$ cat src/rtl/spi_register_controller.sv
// Sequencer from a chip-select framed SPI byte stream to register-file writes and readback.
// SPI-side inputs are resynchronised here; register updates are held off via _HOLD until frame end.
`timescale 1ns/1ps
module spi_register_controller #(
    parameter int unsigned NumOfRegisters = 4,
    parameter int unsigned SyncStages     = 2  // must be >= 2
) (
    input  logic       CLK,
    input  logic       RST,
    input  logic       _CS,
    input  logic       RXDone,
    input  logic [7:0] RXData,
    input  logic [7:0] ReadData,
    output logic [7:0] AddressBus,
    output logic [7:0] WriteBus,
    output logic       _Write,
    output logic       _HOLD,
    output logic [7:0] TXData,
    output logic       Busy,
    output logic       ErrorFlag
);

    localparam logic [1:0] StIdle  = 2'd0;
    localparam logic [1:0] StCmd   = 2'd1;
    localparam logic [1:0] StWrite = 2'd2;
    localparam logic [1:0] StRead  = 2'd3;

    logic [SyncStages-1:0] cs_sync;
    logic [SyncStages-1:0] rx_sync;
    logic                  cs_s;
    logic                  rx_s;
    logic                  cs_prev;
    logic                  rx_prev;
    logic                  byte_ev;
    logic                  cs_fall;
    logic [1:0]            state;
    logic [6:0]            addr;
    logic                  inc1;
    logic                  inc2;
    logic                  write_now;

    function automatic logic in_range(input logic [6:0] a);
        return 32'(a) < NumOfRegisters;
    endfunction

    // Wraps at the top register; out-of-range addresses wrap naturally at 127 -> 0.
    function automatic logic [6:0] next_addr(input logic [6:0] a);
        if (32'(a) == NumOfRegisters - 1) begin
            return 7'd0;
        end
        return a + 7'd1;
    endfunction

    assign cs_s       = cs_sync[SyncStages-1];
    assign rx_s       = rx_sync[SyncStages-1];
    assign byte_ev    = rx_s & ~rx_prev;
    // cs_prev resets low so a frame already in progress at reset is not mistaken for a new one.
    assign cs_fall    = cs_prev & ~cs_s;
    assign write_now  = (state == StWrite) && byte_ev && in_range(addr);
    assign AddressBus = {1'b0, addr};
    assign Busy       = (state != StIdle);

    always_ff @(posedge CLK) begin
        if (RST) begin
            cs_sync   <= '0;
            rx_sync   <= '0;
            cs_prev   <= 1'b0;
            rx_prev   <= 1'b0;
            state     <= StIdle;
            addr      <= 7'd0;
            WriteBus  <= 8'h00;
            _Write    <= 1'b1;
            _HOLD     <= 1'b1;
            TXData    <= 8'h00;
            ErrorFlag <= 1'b0;
            inc1      <= 1'b0;
            inc2      <= 1'b0;
        end else begin
            cs_sync <= {cs_sync[SyncStages-2:0], _CS};
            rx_sync <= {rx_sync[SyncStages-2:0], RXDone};
            cs_prev <= cs_s;
            rx_prev <= rx_s;
            _Write  <= 1'b1;
            inc1    <= 1'b0;
            inc2    <= inc1;
            // Post-write increment lands the cycle after the strobe ends, even if the frame closed.
            if (inc2) begin
                addr <= next_addr(addr);
            end

            case (state)
                StIdle: begin
                    if (cs_fall) begin
                        state     <= StCmd;
                        ErrorFlag <= 1'b0;
                        _HOLD     <= 1'b0;
                    end else if (!_HOLD && _Write) begin
                        _HOLD <= 1'b1;
                    end
                end
                StCmd: begin
                    if (byte_ev) begin
                        addr  <= RXData[6:0];
                        state <= RXData[7] ? StRead : StWrite;
                        if (!in_range(RXData[6:0])) begin
                            ErrorFlag <= 1'b1;
                        end
                    end
                end
                StWrite: begin
                    if (byte_ev) begin
                        inc1 <= 1'b1;
                        if (in_range(addr)) begin
                            WriteBus <= RXData;
                            _Write   <= 1'b0;
                        end else begin
                            ErrorFlag <= 1'b1;
                        end
                    end
                end
                StRead: begin
                    TXData <= in_range(addr) ? ReadData : 8'h00;
                    if (byte_ev) begin
                        addr <= next_addr(addr);
                    end
                end
                default: state <= StIdle;
            endcase

            // A strobe issued on the closing edge keeps _HOLD low until the strobe has ended.
            if (state != StIdle && cs_s) begin
                state <= StIdle;
                if (!write_now) begin
                    _HOLD <= 1'b1;
                end
            end
        end
    end

endmodule

$ cat config.mk
export PLATFORM = asap7
export DESIGN_NAME = spi_register_controller
export DESIGN_NICKNAME = d
export VERILOG_FILES = /design/src/rtl/spi_register_controller.sv
export SDC_FILE = /design/constraint.sdc
export NUM_CORES = 1
export LEC_CHECK = 0
export BUFFER_PORTS_ARGS = -buffer_cell BUFx2_ASAP7_75t_R
export CAP_MARGIN = 20
export CELL_PAD_IN_SITES_DETAIL_PLACEMENT = 1
export CELL_PAD_IN_SITES_GLOBAL_PLACEMENT = 2
export CORE_MARGIN = 1
export CORE_UTILIZATION = 34
export CORNER = BC
export DETAILED_ROUTE_END_ITERATION = 10
export PLACE_DENSITY_LB_ADDON = 0.1
export SLEW_MARGIN = 40
export SYNTH_ARGS = -nofsm -noshare
export SYNTH_HDL_FRONTEND = slang
export SYNTH_SLANG_ARGS = --single-unit
$ cat constraint.sdc
# times in ps, capacitances in fF
create_clock -name CLK -period 196 [get_ports CLK]
set_input_delay 39.2 -clock CLK [delete_from_list [all_inputs] [get_ports CLK]]
set_output_delay 39.2 -clock CLK [all_outputs]
set_load 5 [all_outputs]
==> impl_results.md <==
- Number of nets in the finished design: 286
- Synth Area per Inst: 0.125 sq um
- Ys Warns: 1
- Fillers: 541
- Path type of the worst setup path: flip-flop to output port
- Part of the total power dissipated in combinational logic: 7.0%
- Largest vdd supply drop: 0.00339 V
- Height of the die: 10.8 um
- Crit end category: output port
- I/O pins: 48
- DRT Pass-1 Iters: 3
- Via-per-instance ratio: 6.04
- Power per cell area: 14500 mW/mm^2
- Wire length of the first global-routing pass: 950 um
- Remaining antenna violation count after routing: 0
- Pint: 0.351 mW
- Total standard cell area after synthesis: 26.6 sq um
- Arrival time of data at the critical path endpoint: 148 ps
- Setup violations, final: 0
- RSZ-0062 raised after global routing: false
- Largest driver fanout on the critical path: 5
- Total CTS buffers: 5
- Headroom to the max-slew limit: 77.0%
- Row cnt: 32
- Maximum clock frequency: 5.33 GHz
- Reg power frac: 60.2%
- Routed length per instance: 1.79 um
- Count of buffers inserted at the top-level ports: 46
- Dominant cell by count in the synthesized netlist: DFFHQNx1_ASAP7_75t_R
- Die width: 10.8 um
- Remaining global-route overflow: 0
- Clock Skew: 4.08 ps
- Setup crit start kind: flip-flop
- Relative contribution of the clock network to total power: 32.8%
- Number of violations of the max-capacitance limit: 0
- Post-route setup TNS: 0 ps
- Path type of the worst min-delay path: primary input to flip-flop
- Final Wtd Congestion: 0.509
- Reg-to-reg slack, setup: 18 ps
- Num Clock Sinks: 36
- Number of antenna cells inserted: 0
- Count of mapped cells out of synthesis: 213
- Initial core utilization: 35.0%
- Clock tree from TritonCTS: built
- Area added between synthesis and finish: 20.7%
- Clock transition at the registers of the reported paths: 25 ps
- DRC errors left: 0
- Number of H-tree branching levels: 2
- Leakage power: 21.2 nW
- All-layer global routing usage: 6.32%
- Sw Share: 24.6%
- Status: finished clean
- Flops & latches, synth: 36
- Share of final-layout standard cells stronger than drive strength 1: 42.9%
- Fraction of the yosys area taken by sequential cells: 39.5%
- Most frequently used flop master after synthesis: DFFHQNx1_ASAP7_75t_R
- Post-route cell area: 32.1 sq um
- Biggest area contributors in the synthesized netlist: DFFHQNx1_ASAP7_75t_R 39%, OA211x2_ASAP7_75t_R 6.6%, OA21x2_ASAP7_75t_R 6.1%
- Die ar.: 118 sq um
- Slew at the pin closest to its max-slew limit: 73.6 ps
- Slew Limit Fails: 0
- Endpoints failing hold: 0
- Number of nets produced by synthesis: 233
- Required time at the endpoint of the critical path: 157 ps
- Number of distinct standard cells referenced by the synthesized netlist: 31
- Final wirelength: 592 um
- Insertion delay to the later sink of the worst-skew pair: 39 ps
- Deepest clock path buffer count: 2
- Synth top area share: 39.5%
- Core area: 76.0 sq um
- Final period utilization: 95.7%
- Area of placed instances: 31.3 sq um
- Min Clock Period, post-route: 188 ps
- Proportion of synthesized flip-flops having asynchronous set or reset: 0%
- Largest net degree at the start of global routing: 29
- CTS Hold Buffers Added: 0
- Commonest cells in the synthesized netlist: 36 x DFFHQNx1_ASAP7_75t_R, 35 x INVx1_ASAP7_75t_R, 18 x NOR2x1_ASAP7_75t_R
- Via count of the first global-routing pass: 1927
- Post-detail-place hpwl: 446 um
- Switching power total: 0.115 mW
- Cell chosen for the clock root: BUFx2_ASAP7_75t_R
- Via total after detailed routing: 1992
- DRC violation total after the first TritonRoute iteration: 56
- Cell type contributing the most total cell area after synthesis: DFFHQNx1_ASAP7_75t_R
==> cell type report <==
class / instances / area [sq um] / area share (%)
inverter: 38 / 1.71 / 5.31
timing repair buffer: 61 / 4.67 / 14.5
clock buffer: 7 / 0.598 / 1.86
tap: 64 / 1.87 / 5.81
tie: 1 / 0.0437 / 0.136
sequential: 36 / 10.5 / 32.7
multi-input combinational: 123 / 12.7 / 39.6
==> cells in the final DEF, fill, tap and decap left out, drive strengths merged, types with 2 or more instances in the layout <==
master and instances:
AND5 2, AND3 12, AO21 6, OR4 4
AND4 2, AOI21 2, NAND2 11, NOR2 18
OAI21 4, AO221 4, DFFHQN 36, BUF 68
OA21 16, AND2 5, OR2 4, OR5 2
AO32 4, INV 38, OA211 15, OR3 8
==> path summary, 6_finish.rpt <==
check / start / endpoint / cells past startpoint
setup / recovery: addr[2] / AddressBus[2] / 3
hold reg to reg: inc1 / inc2 / 1
setup reg to reg: addr[3] / addr[6] / 5
hold / removal: _CS / cs_sync[0] / 2
==> power groups by stage <==
stage	combinational (mW)	clock [mW]	sequential [mW]
finish	0.0324	0.153	0.280
global route	0.0343	0.164	0.281
CTS	0.0328	0.155	0.280
detailed placement	0.0327	0	0.292
global placement	0.0327	0	0.292
floorplan	0.0200	0	0.291
==> kinds of logic (layout without fill, tap and decap cells) <==
logic type	after synthesis	after routing	share of synthesized area, %
AO/OA/AOI/OAI	53	53	22.8
buffers and inverters	53	106	12.6
AND/OR/NAND/NOR	69	69	24.4
flip-flops	36	36	39.5
XOR/XNOR	1	1	0.658
other	1	1	0.164
==> stage by stage <==
step	total power, mW	std cells	setup slack (ps)	utilization [%]	hold slack, ps
2_1_floorplan	0.311	213	8.31	-	32.8
3_3_place_gp	0.324	321	15.2	41.2	33.2
3_5_place_dp	0.324	321	12.9	41.2	33.3
4_1_cts	0.469	328	0.0916	42.0	8.65
5_1_grt	0.479	330	1.46	42.2	6.72
6_report	0.466	330	8.39	42.2	9.76
==> timing repair <==
item / in CTS / in global routing
setup endpoints to repair: 1 / 1
setup buffers: 0 / 2
resized for setup: 1 / 0
hold endpoints to repair: 0 / 0
==> registers in the layout, indices dropped and copies added (netlist names) <==
register / flops
ErrorFlag: 1
state: 2
rx_prev: 1
inc2: 1
rx_sync: 2
cs_prev: 1
inc1: 1
TXData: 8
cs_sync: 2
addr: 7
_Write: 1
_HOLD: 1
WriteBus: 8
==> routing by layer <==
metal,global-route usage (%),routed length (um),vias up
M1,-,-,818
M2,15.7,275,1064
M3,10.7,248,79
M4,2.21,36,31
M5,2.64,32,0
M6,0,0,0
M7,0,0,-
==> critical path, stage by stage, from the launching register on <==
cell and delay (ps):
DFFHQNx1_ASAP7_75t_R 49, BUFx3_ASAP7_75t_R 21, INVx1_ASAP7_75t_R 16, BUFx2_ASAP7_75t_R 24
No activity file was read; power rests on OpenSTA's default activity.
